`src/rtl/registers_pkg.sv`:
```
// Shared types for the register bank: register/index types, inc/dec step encoding
// and the helper that turns a step select into its numeric step.
package registers_pkg;

    localparam int DEFAULT_DATA_WIDTH  = 32;
    localparam int DEFAULT_NUM_REGS    = 16;
    localparam int DEFAULT_INDEX_WIDTH = $clog2(DEFAULT_NUM_REGS);

    typedef logic [DEFAULT_DATA_WIDTH-1:0]  t_reg;
    typedef logic [DEFAULT_INDEX_WIDTH-1:0] t_reg_index;

    typedef enum logic [1:0] {
        BYTE     = 2'b00,
        WORD     = 2'b01,
        LONG     = 2'b10,
        RESERVED = 2'b11
    } t_incdec_size;

    // RESERVED maps to a zero step; callers also treat it as "no operation".
    function automatic logic [2:0] incdec_step(input t_incdec_size size);
        logic [2:0] step;
        case (size)
            BYTE:    step = 3'd1;
            WORD:    step = 3'd2;
            LONG:    step = 3'd4;
            default: step = 3'd0;
        endcase
        return step;
    endfunction

endpackage

```
`src/rtl/register_incdec.sv`:
```
// Combinational increment/decrement of one register value with carry/borrow flag.
// active is high only when exactly one of inc/dec is set and the size is not reserved.
module register_incdec
    import registers_pkg::*;
#(
    parameter int DATA_WIDTH = 32
) (
    input  logic [DATA_WIDTH-1:0] value,
    input  logic                  inc,
    input  logic                  dec,
    input  t_incdec_size          size,
    output logic [DATA_WIDTH-1:0] next_value,
    output logic                  wrap,
    output logic                  active
);

    localparam int EXT_W = DATA_WIDTH + 1;

    logic [EXT_W-1:0] ext_value;
    logic [EXT_W-1:0] ext_step;
    logic [EXT_W-1:0] result;

    // One extra bit catches the carry out of an inc and the borrow of a dec alike.
    always_comb begin
        ext_value = {1'b0, value};
        ext_step  = EXT_W'(incdec_step(size));
        active    = (inc ^ dec) && (size != RESERVED);
        result    = ext_value;
        if (active) begin
            if (inc) begin
                result = ext_value + ext_step;
            end else begin
                result = ext_value - ext_step;
            end
        end
        next_value = result[DATA_WIDTH-1:0];
        wrap       = result[DATA_WIDTH];
    end

endmodule

```
`src/rtl/register_bank.sv`:
```
// Register bank with one write/clear port, one inc/dec port and three combinational reads.
// Define REGISTER_BANK_BYPASS_EN to forward same-cycle write data to the read ports.
module register_bank
    import registers_pkg::*;
#(
    parameter int DATA_WIDTH  = 32,
    parameter int NUM_REGS    = 16,
    parameter int INDEX_WIDTH = $clog2(NUM_REGS),
    parameter int ZERO_R0     = 0
) (
    input  logic                   clock,
    input  logic                   reset,
    input  logic                   clear,
    input  logic                   write,
    input  logic [INDEX_WIDTH-1:0] write_index,
    input  logic [DATA_WIDTH-1:0]  write_data,
    input  logic                   inc,
    input  logic                   dec,
    input  logic [INDEX_WIDTH-1:0] incdec_index,
    input  logic [1:0]             incdec_size,
    input  logic [INDEX_WIDTH-1:0] read_reg1_index,
    input  logic [INDEX_WIDTH-1:0] read_reg2_index,
    input  logic [INDEX_WIDTH-1:0] read_reg3_index,
    output logic [DATA_WIDTH-1:0]  read_reg1_data,
    output logic [DATA_WIDTH-1:0]  read_reg2_data,
    output logic [DATA_WIDTH-1:0]  read_reg3_data,
    output logic                   incdec_wrap
);

    logic [DATA_WIDTH-1:0] regs [NUM_REGS];

    logic                  wc_en;
    logic [DATA_WIDTH-1:0] wc_value;
    logic [DATA_WIDTH-1:0] incdec_value;
    logic [DATA_WIDTH-1:0] incdec_next;
    logic                  incdec_carry;
    logic                  incdec_active;
    logic                  incdec_commit;

    function automatic logic is_r0_locked(input logic [INDEX_WIDTH-1:0] idx);
        return (ZERO_R0 != 0) && (idx == '0);
    endfunction

    function automatic logic [DATA_WIDTH-1:0] read_port(input logic [INDEX_WIDTH-1:0] idx);
        logic [DATA_WIDTH-1:0] v;
`ifdef REGISTER_BANK_BYPASS_EN
        if (write && (idx == write_index)) begin
            v = wc_value;
        end else begin
            v = regs[idx];
        end
`else
        v = regs[idx];
`endif
        if (is_r0_locked(idx)) begin
            v = '0;
        end
        return v;
    endfunction

    // clear wins over write, so the write path only ever carries zero or write_data.
    always_comb begin
        wc_en        = clear | write;
        wc_value     = clear ? '0 : write_data;
        incdec_value = regs[incdec_index];
    end

    register_incdec #(
        .DATA_WIDTH(DATA_WIDTH)
    ) u_incdec (
        .value      (incdec_value),
        .inc        (inc),
        .dec        (dec),
        .size       (t_incdec_size'(incdec_size)),
        .next_value (incdec_next),
        .wrap       (incdec_carry),
        .active     (incdec_active)
    );

    // An inc/dec colliding with a write/clear on the same index is dropped entirely.
    always_comb begin
        incdec_commit = incdec_active
                        && !(wc_en && (write_index == incdec_index))
                        && !is_r0_locked(incdec_index);
    end

    always_ff @(posedge clock or negedge reset) begin
        if (!reset) begin
            for (int i = 0; i < NUM_REGS; i++) begin
                regs[i] <= '0;
            end
            incdec_wrap <= 1'b0;
        end else begin
            if (wc_en && !is_r0_locked(write_index)) begin
                regs[write_index] <= wc_value;
            end
            if (incdec_commit) begin
                regs[incdec_index] <= incdec_next;
            end
            incdec_wrap <= incdec_commit && incdec_carry;
        end
    end

    always_comb begin
        read_reg1_data = read_port(read_reg1_index);
        read_reg2_data = read_port(read_reg2_index);
        read_reg3_data = read_port(read_reg3_index);
    end

endmodule
```
`config.mk`:
```
export PLATFORM = ihp-sg13g2
export DESIGN_NAME = register_bank
export DESIGN_NICKNAME = d
export VERILOG_FILES = /design/src/rtl/registers_pkg.sv /design/src/rtl/register_incdec.sv /design/src/rtl/register_bank.sv
export SDC_FILE = /design/constraint.sdc
export NUM_CORES = 2
export LEC_CHECK = 0
export BUFFER_PORTS_ARGS = -buffer_cell sg13g2_buf_4
export CAP_MARGIN = 40
export CORE_MARGIN = 25
export CORE_UTILIZATION = 29
export CTS_CLUSTER_SIZE = 7
export DETAILED_ROUTE_END_ITERATION = 12
export GPL_TIMING_DRIVEN = 1
export PLACE_DENSITY_LB_ADDON = 0.1
export RECOVER_POWER = 100
export SYNTH_ARGS = -nofsm -noshare
export SYNTH_HDL_FRONTEND = slang
export SYNTH_SLANG_ARGS = --single-unit
export TNS_END_PERCENT = 1
```
`constraint.sdc`:
```
create_clock -name clock -period 2.41 [get_ports clock]
set_input_delay 0 -clock clock [delete_from_list [all_inputs] [get_ports clock]]
set_output_delay 0 -clock clock [all_outputs]
set_load 0.05 [all_outputs]
```
`ihp-sg13g2_excerpts/config.mk`:
```
# From ihp-sg13g2/config.mk (excerpt)
# A value set with ?= is a default, which the design's own settings replace.
export DONT_USE_CELLS += \
sg13g2_lgcp_1 \
sg13g2_sighold \
sg13g2_slgcp_1 \
sg13g2_dfrbp_2
export MIN_ROUTING_LAYER    ?= Metal2
export MAX_ROUTING_LAYER    ?= Metal5
```
`ihp-sg13g2_excerpts/tech.lef`:
```
# From ihp-sg13g2/lef/sg13g2_tech.lef (excerpt)
LAYER Metal2
  TYPE ROUTING ;
  DIRECTION VERTICAL ;
  PITCH 0.48 ;
  WIDTH 0.20 ;
END Metal2
LAYER Metal3
  TYPE ROUTING ;
  DIRECTION HORIZONTAL ;
  PITCH 0.42 ;
  WIDTH 0.20 ;
END Metal3
LAYER Metal4
  TYPE ROUTING ;
  DIRECTION VERTICAL ;
  PITCH 0.48 ;
  WIDTH 0.20 ;
END Metal4
LAYER Metal5
  TYPE ROUTING ;
  DIRECTION HORIZONTAL ;
  PITCH 0.42 ;
  WIDTH 0.20 ;
END Metal5
# From ihp-sg13g2/lef/sg13g2_stdcell.lef (excerpt)
SITE CoreSite
  CLASS CORE ;
  SIZE 0.48 BY 3.78 ;
END CoreSite
```
`ihp-sg13g2_excerpts/setRC.tcl`:
```
# From ihp-sg13g2/setRC.tcl (excerpt)
# kohm/um and pF/um, for estimates until the routed wires are extracted.
set_layer_rc -layer Metal2 -resistance 2.53519E-03 -capacitance 1.69121E-04
set_layer_rc -layer Metal3 -resistance 1.54329E-03 -capacitance 1.82832E-04
set_layer_rc -layer Metal4 -resistance 6.31424E-04 -capacitance 1.66454E-04
set_layer_rc -layer Metal5 -resistance 6.84051E-04 -capacitance 8.57431E-05
set_wire_rc -signal -resistance 2.07259E-03 -capacitance 1.73072E-04
set_wire_rc -clock -resistance 2.48603E-03 -capacitance 1.44812E-04
```
`ihp-sg13g2_excerpts/cells.lib`:
```
/* Excerpt of the cell library that the flow read, with its values unchanged. It holds, for a
   selection of cell families, the type with the most total area after synthesis. Some cells of the
   worst setup path after synthesis are included. Delay tables are given for some arcs of that path,
   cut to the rows and columns near its slews and loads. Where several tables fit an arc's edges,
   the slowest sets its delay; tables that set no delay on this path are left out. Further tables
   are examples, with their first few index points only. Other cells, attributes and tables are
   omitted. */
/* ihp-sg13g2/lib/sg13g2_stdcell_typ_1p20V_25C.lib */
library (sg13g2_stdcell_typ_1p20V_25C) {
  delay_model : table_lookup;
  capacitive_load_unit (1,pf);
  leakage_power_unit : "1pW";
  time_unit : "1ns";
  voltage_unit : "1V";
  nom_temperature : 25;
  nom_voltage : 1.2;
  operating_conditions (sg13g2_stdcell_typ_1p20V_25C) {
    process : 1;
    temperature : 25;
    voltage : 1.2;
  }
  lu_table_template (TIMING_DELAY_7x7ds1) {
    variable_1 : input_net_transition;
    variable_2 : total_output_net_capacitance;
  }
  power_lut_template (passive_POWER_7x1ds1) {
    variable_1 : input_transition_time;
  }
  cell (sg13g2_a21oi_2) {
    area : 14.5152;
    pin (Y) {
      direction : "output";
      function : "!((A1*A2)+B1)";
      timing () {
        related_pin : "A2";
        timing_sense : negative_unate;
        timing_type : combinational;
        cell_fall (TIMING_DELAY_7x7ds1) {
          index_1 ("0.0186, 0.0966");
          index_2 ("0.001, 0.0468");
          values ( \
            "0.0407251, 0.137925", \
            "0.0687005, 0.175312" \
          );
        }
      }
    }
    pin (A1) {
      direction : "input";
      capacitance : 0.00581304;
      rise_capacitance : 0.00575811;
      fall_capacitance : 0.00586796;
    }
    pin (A2) {
      direction : "input";
      capacitance : 0.00608028;
      rise_capacitance : 0.00617136;
      fall_capacitance : 0.0059892;
    }
    pin (B1) {
      direction : "input";
      capacitance : 0.00564011;
      rise_capacitance : 0.00578165;
      fall_capacitance : 0.00549856;
    }
  }
  cell (sg13g2_a221oi_1) {
    area : 14.5152;
    pin (Y) {
      direction : "output";
      function : "!((A1*A2)+(B1*B2)+C1)";
      timing () {
        related_pin : "A1";
        timing_sense : negative_unate;
        timing_type : combinational;
        when : "(A2 * B1 * !B2 * !C1)";
        cell_rise (TIMING_DELAY_7x7ds1) {
          index_1 ("0.0186, 0.0966");
          index_2 ("0.001, 0.0234");
          values ( \
            "0.10679, 0.30735", \
            "0.135137, 0.3378" \
          );
        }
      }
    }
    pin (A1) {
      direction : "input";
      capacitance : 0.00296655;
      rise_capacitance : 0.00294125;
      fall_capacitance : 0.00299185;
    }
    pin (A2) {
      direction : "input";
      capacitance : 0.00300247;
      rise_capacitance : 0.00305076;
      fall_capacitance : 0.00295419;
    }
    pin (B1) {
      direction : "input";
      capacitance : 0.00292453;
      rise_capacitance : 0.00291621;
      fall_capacitance : 0.00293285;
    }
    pin (B2) {
      direction : "input";
      capacitance : 0.00302059;
      rise_capacitance : 0.00308525;
      fall_capacitance : 0.00295594;
    }
    pin (C1) {
      direction : "input";
      capacitance : 0.0028559;
      rise_capacitance : 0.00293337;
      fall_capacitance : 0.00277843;
    }
  }
  cell (sg13g2_buf_1) {
    area : 7.2576;
    cell_leakage_power : 110.317;
    pin (X) {
      direction : "output";
      function : "A";
      timing () {
        related_pin : "A";
        timing_sense : positive_unate;
        timing_type : combinational;
        cell_rise (TIMING_DELAY_7x7ds1) {
          index_1 ("0.0186, 0.0966");
          index_2 ("0.001, 0.0234");
          values ( \
            "0.0497009, 0.115315", \
            "0.0829743, 0.149228" \
          );
        }
      }
    }
    pin (A) {
      direction : "input";
      capacitance : 0.00226339;
      rise_capacitance : 0.00229273;
      fall_capacitance : 0.00223405;
    }
  }
  cell (sg13g2_dfrbpq_1) {
    area : 48.9888;
    cell_leakage_power : 510.516;
    pin (Q) {
      direction : "output";
      function : "IQ";
      timing () {
        related_pin : "CLK";
        timing_sense : non_unate;
        timing_type : rising_edge;
        cell_fall (TIMING_DELAY_7x7ds1) {
          index_1 ("0.0186, 0.0966");
          index_2 ("0.001, 0.0234");
          values ( \
            "0.154285, 0.209118", \
            "0.191894, 0.246853" \
          );
        }
      }
    }
    pin (CLK) {
      direction : "input";
      capacitance : 0.00276968;
      rise_capacitance : 0.00296935;
      fall_capacitance : 0.00253673;
      internal_power () {
        rise_power (passive_POWER_7x1ds1) {
          index_1 ("0.0186, 0.0966");
          values ( \
            "0.0110468, 0.0106605" \
          );
        }
      }
    }
    pin (D) {
      direction : "input";
      capacitance : 0.00141962;
      rise_capacitance : 0.00140953;
      fall_capacitance : 0.00142972;
    }
    pin (RESET_B) {
      direction : "input";
      capacitance : 0.00508666;
      rise_capacitance : 0.00509659;
      fall_capacitance : 0.00507838;
    }
    ff (IQ,IQN) {
      clear : "RESET_B'";
      clocked_on : "CLK";
      next_state : "D";
    }
  }
  cell (sg13g2_mux2_1) {
    area : 18.144;
    pin (X) {
      direction : "output";
      function : "(!S*A0)+(S*A1)";
      timing () {
        related_pin : "S";
        timing_sense : negative_unate;
        timing_type : combinational;
        when : "(A0 * !A1)";
        cell_rise (TIMING_DELAY_7x7ds1) {
          index_1 ("0.0186, 0.0966, 0.174");
          index_2 ("0.001, 0.0234");
          values ( \
            "0.115562, 0.184804", \
            "0.148863, 0.218209", \
            "0.169573, 0.238893" \
          );
        }
      }
    }
    pin (A0) {
      direction : "input";
      capacitance : 0.00278055;
      rise_capacitance : 0.00282301;
      fall_capacitance : 0.00273808;
    }
    pin (A1) {
      direction : "input";
      capacitance : 0.00288461;
      rise_capacitance : 0.0029269;
      fall_capacitance : 0.00284232;
    }
    pin (S) {
      direction : "input";
      capacitance : 0.00505031;
      rise_capacitance : 0.00509659;
      fall_capacitance : 0.00500403;
    }
  }
  cell (sg13g2_mux4_1) {
    area : 38.1024;
    cell_leakage_power : 464.975;
    pin (X) {
      direction : "output";
      function : "(A0*(!S0*!S1))+(A1*(S0*!S1))+(A2*(!S0*S1))+(A3*(S0*S1))";
    }
    pin (A0) {
      direction : "input";
      capacitance : 0.0027824;
      rise_capacitance : 0.00282588;
      fall_capacitance : 0.00273892;
    }
    pin (A1) {
      direction : "input";
      capacitance : 0.00275974;
      rise_capacitance : 0.00280055;
      fall_capacitance : 0.00271894;
    }
    pin (A2) {
      direction : "input";
      capacitance : 0.00278105;
      rise_capacitance : 0.0028228;
      fall_capacitance : 0.0027393;
    }
    pin (A3) {
      direction : "input";
      capacitance : 0.00284281;
      rise_capacitance : 0.00288339;
      fall_capacitance : 0.00280222;
    }
    pin (S0) {
      direction : "input";
      capacitance : 0.00824878;
      rise_capacitance : 0.00983066;
      fall_capacitance : 0.0066669;
    }
    pin (S1) {
      direction : "input";
      capacitance : 0.00501805;
      rise_capacitance : 0.0050733;
      fall_capacitance : 0.0049628;
    }
  }
  cell (sg13g2_nand2_1) {
    area : 7.2576;
    cell_leakage_power : 81.2456;
    pin (Y) {
      direction : "output";
      function : "!(A*B)";
    }
    pin (A) {
      direction : "input";
      capacitance : 0.00288593;
      rise_capacitance : 0.00292764;
      fall_capacitance : 0.00284422;
    }
    pin (B) {
      direction : "input";
      capacitance : 0.00297812;
      rise_capacitance : 0.00309603;
      fall_capacitance : 0.0028602;
    }
  }
  cell (sg13g2_o21ai_1) {
    area : 9.072;
    cell_leakage_power : 126.64;
    pin (Y) {
      direction : "output";
      function : "!((A1+A2)*B1)";
      timing () {
        related_pin : "A1";
        timing_sense : negative_unate;
        timing_type : combinational;
        cell_fall (TIMING_DELAY_7x7ds1) {
          index_1 ("0.0186, 0.0966");
          index_2 ("0.001, 0.0234, 0.039");
          values ( \
            "0.0463427, 0.141384, 0.206096", \
            "0.0732122, 0.176555, 0.241735" \
          );
        }
      }
    }
    pin (A1) {
      direction : "input";
      capacitance : 0.00337155;
      rise_capacitance : 0.00346418;
      fall_capacitance : 0.00327892;
    }
    pin (A2) {
      direction : "input";
      capacitance : 0.0033406;
      rise_capacitance : 0.00352754;
      fall_capacitance : 0.00315366;
    }
    pin (B1) {
      direction : "input";
      capacitance : 0.00320963;
      rise_capacitance : 0.00329962;
      fall_capacitance : 0.00311964;
    }
  }
  cell (sg13g2_xor2_1) {
    area : 14.5152;
    pin (X) {
      direction : "output";
      function : "(A^B)";
      timing () {
        related_pin : "B";
        timing_sense : positive_unate;
        timing_type : combinational;
        when : "!A";
        cell_rise (TIMING_DELAY_7x7ds1) {
          index_1 ("0.0186, 0.0966, 0.174");
          index_2 ("0.001, 0.0234");
          values ( \
            "0.0748588, 0.203347", \
            "0.106176, 0.236836", \
            "0.127468, 0.258204" \
          );
        }
      }
    }
    pin (A) {
      direction : "input";
      capacitance : 0.00574527;
      rise_capacitance : 0.00581365;
      fall_capacitance : 0.00567688;
    }
    pin (B) {
      direction : "input";
      capacitance : 0.00513561;
      rise_capacitance : 0.00521677;
      fall_capacitance : 0.00505445;
    }
  }
}
```
The excerpt's cells in the synthesized netlist
{ "synth_cell_usage": {"columns": ["cell", "count", "total_area_um2"], "rows": [
  ["dfrbpq_1", 513, 25131.3],
  ["mux4_1", 635, 24195.0],
  ["o21ai_1", 855, 7756.6],
  ["buf_1", 990, 7185.0],
  ["nand2_1", 927, 6727.8],
  ["a221oi_1", 83, 1204.8],
  ["mux2_1", 16, 290.3],
  ["xor2_1", 8, 116.1],
  ["a21oi_2", 5, 72.6],
  ["types not in the excerpt (28)", 857, 8889.9],
  ["all cells", 4889, 81569.3]
]} }

Slew, load and delay along the worst setup path after synthesis
Ideal clock, no wire load.
{ "synth_path_start": {"kind": "flip-flop to flip-flop", "launch_clock_arrival_ns": 0.0000} }
{ "synth_path_arcs": {"columns": ["cell", "pins", "edge_in_out", "in_slew_ns", "fanout", "load_cap_pF", "cell_delay_ns"], "rows": [
  ["dfrbpq_1", "CLK to Q", "rise to fall", 0.0000, 1, 0.0022, 0.1483],
  ["buf_1", "A to X", "fall to fall", 0.0180, 5, 0.0139, 0.0842],
  ["mux4_1", "A3 to X", "fall to fall", 0.0519, 1, 0.0030, 0.1921],
  ["a22oi_1", "A2 to Y", "fall to rise", 0.0387, 1, 0.0023, 0.0767],
  ["buf_1", "A to X", "rise to rise", 0.0626, 5, 0.0152, 0.1102],
  ["a22oi_1", "B1 to Y", "rise to fall", 0.0719, 2, 0.0089, 0.0924],
  ["a221oi_1", "A1 to Y", "fall to rise", 0.0908, 1, 0.0039, 0.1589],
  ["buf_4", "A to X", "rise to rise", 0.1203, 6, 0.0212, 0.1385],
  ["a21oi_2", "A2 to Y", "rise to fall", 0.0424, 1, 0.0084, 0.0655],
  ["buf_8", "A to X", "fall to fall", 0.0597, 8, 0.0231, 0.0905],
  ["a21o_1", "A2 to X", "fall to fall", 0.0256, 1, 0.0084, 0.1248],
  ["buf_8", "A to X", "fall to fall", 0.0435, 8, 0.0233, 0.0828],
  ["a21o_1", "A1 to X", "fall to fall", 0.0251, 1, 0.0084, 0.1156],
  ["buf_8", "A to X", "fall to fall", 0.0434, 7, 0.0249, 0.0833],
  ["mux2_1", "S to X", "fall to rise", 0.0257, 1, 0.0052, 0.1316],
  ["xor2_1", "B to X", "rise to rise", 0.0405, 1, 0.0087, 0.1281],
  ["buf_8", "A to X", "rise to rise", 0.1009, 7, 0.0381, 0.1098],
  ["buf_16", "A to X", "rise to rise", 0.0358, 10, 0.0342, 0.0708],
  ["o21ai_1", "A1 to Y", "rise to fall", 0.0233, 1, 0.0014, 0.0498]
]} }
{ "synth_path_end": {"arrival_time_ns": 2.0539, "required_ns": 2.2862, "slack_ns": 0.2323} }

==> impl_metrics.json <==
{
  "syn_area_per_cell_um2": 16.7,
  "slew_viol_final": 0,
  "finClkSkew_ps": 27.3,
  "grt_pass1_vias": 40000,
  "final_util": 0.337,
  "grt_overflow": 0,
  "holdCritPathClass": "input pin to register",
  "grt_max_degree": 17,
  "synth_top_area_cell": "dfrbpq_1",
  "wl_per_cell_um": 57.2,
  "finalWirelength_um": 305000,
  "route.metal3.wl_um": 145000,
  "track_usage": 0.113,
  "power.density_mw_per_mm2": 415,
  "viasPerCell": 7.63,
  "area_growth_pct": 14.8,
  "cts_sinks": 513,
  "fin_ws_ps": -189,
  "total_power_w": 0.0388,
  "via_count": 40800,
  "r2r_start": "regs[386]",
  "final_nets": 5395,
  "metal2Wirelength_um": 148000,
  "fin_cells": 5340,
  "seq_area_frac_synth": 0.308,
  "htree_num_levels": 4,
  "ys_types": 37,
  "antenna_found_initial": 10,
  "cp-start-kind": "input pin",
  "yosysWarnings": 1,
  "worstSetupPathType": "input pin to register",
  "min_from": "write_data[18]",
  "finalWeightedCongestion": 0.493,
  "status": "complete, but fails checks",
  "synthesis.area_mm2": 0.0816,
  "period_needed_ps": 2600,
  "critPathMaxFanout": 8,
  "ir_drop_uv": 15700,
  "hold_violations": 0,
  "grt_pass1_wl_um": 406000,
  "relSlewSlack": 0.628,
  "dr.pass1.iters": 5,
  "cap_violations": 0,
  "violations": "max-fanout violations, negative setup slack",
  "start_util": 0.293,
  "syn_inst": 4889,
  "syn-num-nets": 4949,
  "design.die.area_mm2": 0.337,
  "holdWs_ps": 68.1,
  "drt_first_iter_violations": 3179,
  "cts_buffers": 91,
  "dp_cells": 5213,
  "fp.dieW_um": 580,
  "drive_above_1_share": 0.143,
  "arrival_ps": 2830,
  "ios": 157,
  "synthTopCellsByArea": "dfrbpq_1, mux4_1, o21ai_1",
  "clockBufferDepth": 3,
  "tightest_slew_ps": 933,
  "worstSkewPairLatency_ps": 380,
  "endpoint_kind": "register",
  "routed-wl-metal4_um": 11900,
  "clk_pin_slew_ps": 20,
  "core_mm2": 0.278,
  "port_buffers": 156,
  "rsz0062_at_grt": "true",
  "drc": 0,
  "leakagePower_nw": 12100,
  "startpoint": "incdec_index[0]",
  "die_y_um": 580,
  "rows": 139,
  "ys_seq_elements": 513,
  "synth_top_area_share": 0.308,
  "taps": 0,
  "finalSetupTns_ps": -8040,
  "diodes": 0,
  "ant_nets": 0,
  "drv_fanout": 1,
  "required_ps": 2640,
  "fin_crit_sh": 1.08,
  "setup_violations": 154,
  "cts_tree": "built",
  "dpl.hpwl_um": 242000,
  "fmax_ghz": 0.385,
  "cts_root_buf": "buf_16"
}
## synthesized netlist by cell type, drive strengths merged
cell / instances
a221oi: 83
nor2: 214
nand3b: 2
nand2: 930
mux4: 635
or4: 8
and3: 7
nor3: 82
buf: 1151
o21ai: 855
a22oi: 18
a21oi: 151
xnor2: 27
xor2: 8
dfrbpq: 513
or2: 14
nor4: 9
nor2b: 11
inv: 18
and4: 1
and2: 20
mux2: 16
or3: 5
nand4: 11
nand3: 52
a21o: 6
nand2b: 42
## path summary, 6_finish.rpt
path | depth (start not counted) | endpoint | slack [ps]
worst max-delay path | 17 | regs[384] | -190
worst min-delay path | 5 | regs[146] | 70
worst max register to register | 13 | regs[122] | -90
worst min register to register | 2 | regs[472] | 400
max in group asynchronous | 6 | regs[360] | 660
min in group asynchronous | 3 | regs[35] | 740
## metal layers
metal   part of all wire  up-vias  track usage
Metal1                 -    19200            -
Metal2              0.48    20300        0.258
Metal3              0.48     1230        0.197
Metal4             0.039       25      0.00301
Metal5            0.0021        -     0.000809
## registers in the layout, summed over array words and instances (netlist names)
| register | cells |
|---|---|
| incdec_wrap | 1 |
| regs | 512 |
## cells in the final DEF (no fill, tap or decap), drive strengths merged, types with 5 or more instances in the layout
master       instances
a21o                 6
a21oi              151
a221oi              83
a22oi               18
and2                20
and3                 7
buf               1586
dfrbpq             513
dlygate4sd3         15
inv                 18
mux2                16
mux4               635
nand2              930
nand2b              42
nand3               52
nand4               11
nor2               214
nor2b               11
nor3                82
nor4                 9
o21ai              855
or2                 14
or3                  5
or4                  8
xnor2               27
xor2                 8
## what timing repair did
action	4_1_cts	5_1_grt
setup buffers	12	2
pin swaps	51	92
cloned	0	0
resized for setup	19	78
hold buffers	15	0
setup endpoints to repair	280	432
endpoints found under the hold margin	39	0
## cell type report
cell class	instances	area, um^2
Inverter	18	102
Sequential cell	513	25100
Fill cell	17900	185000
Multi-Input combinational cell	3207	46900
Timing Repair Buffer	1504	17000
Clock buffer	98	4450
## where the power goes
group / total (W) / internal (W) / switching (W)
Sequential: 0.0165 / 0.0146 / 0.00194
Clock: 0.00916 / 0.00590 / 0.00324
Combinational: 0.0131 / 0.00629 / 0.00683
## kinds of logic after synthesis
| group | Yosys count | synth area share |
|---|---|---|
| AND/OR/NAND/NOR | 1408 | 0.135 |
| buffers and inverters | 1169 | 0.120 |
| AO/OA/AOI/OAI | 1113 | 0.130 |
| multiplexers | 651 | 0.300 |
| flip-flops | 513 | 0.308 |
| XOR/XNOR | 35 | 0.00623 |
## critical path: stages
cell and delay (ps):
buf_4 160, buf_8 170, buf_8 130, buf_4 150, buf_4 170, xor2_1 80
dlygate4sd1_1 170, or2_1 120, o21ai_1 160, buf_1 160, nor3_1 50, buf_1 210
nand2b_1 130, buf_1 430, buf_1 360, nand2_1 100, o21ai_1 50
## through the flow
step | cell area [um^2] | setup WS [ps]
after CTS | 94300 | -93.1
after global routing | 93600 | -261
final | 93600 | -189
after detailed placement | 89500 | -355
after global placement | 89500 | -367
after floorplan | 81600 | 232
(Power assumes the default switching activity.)
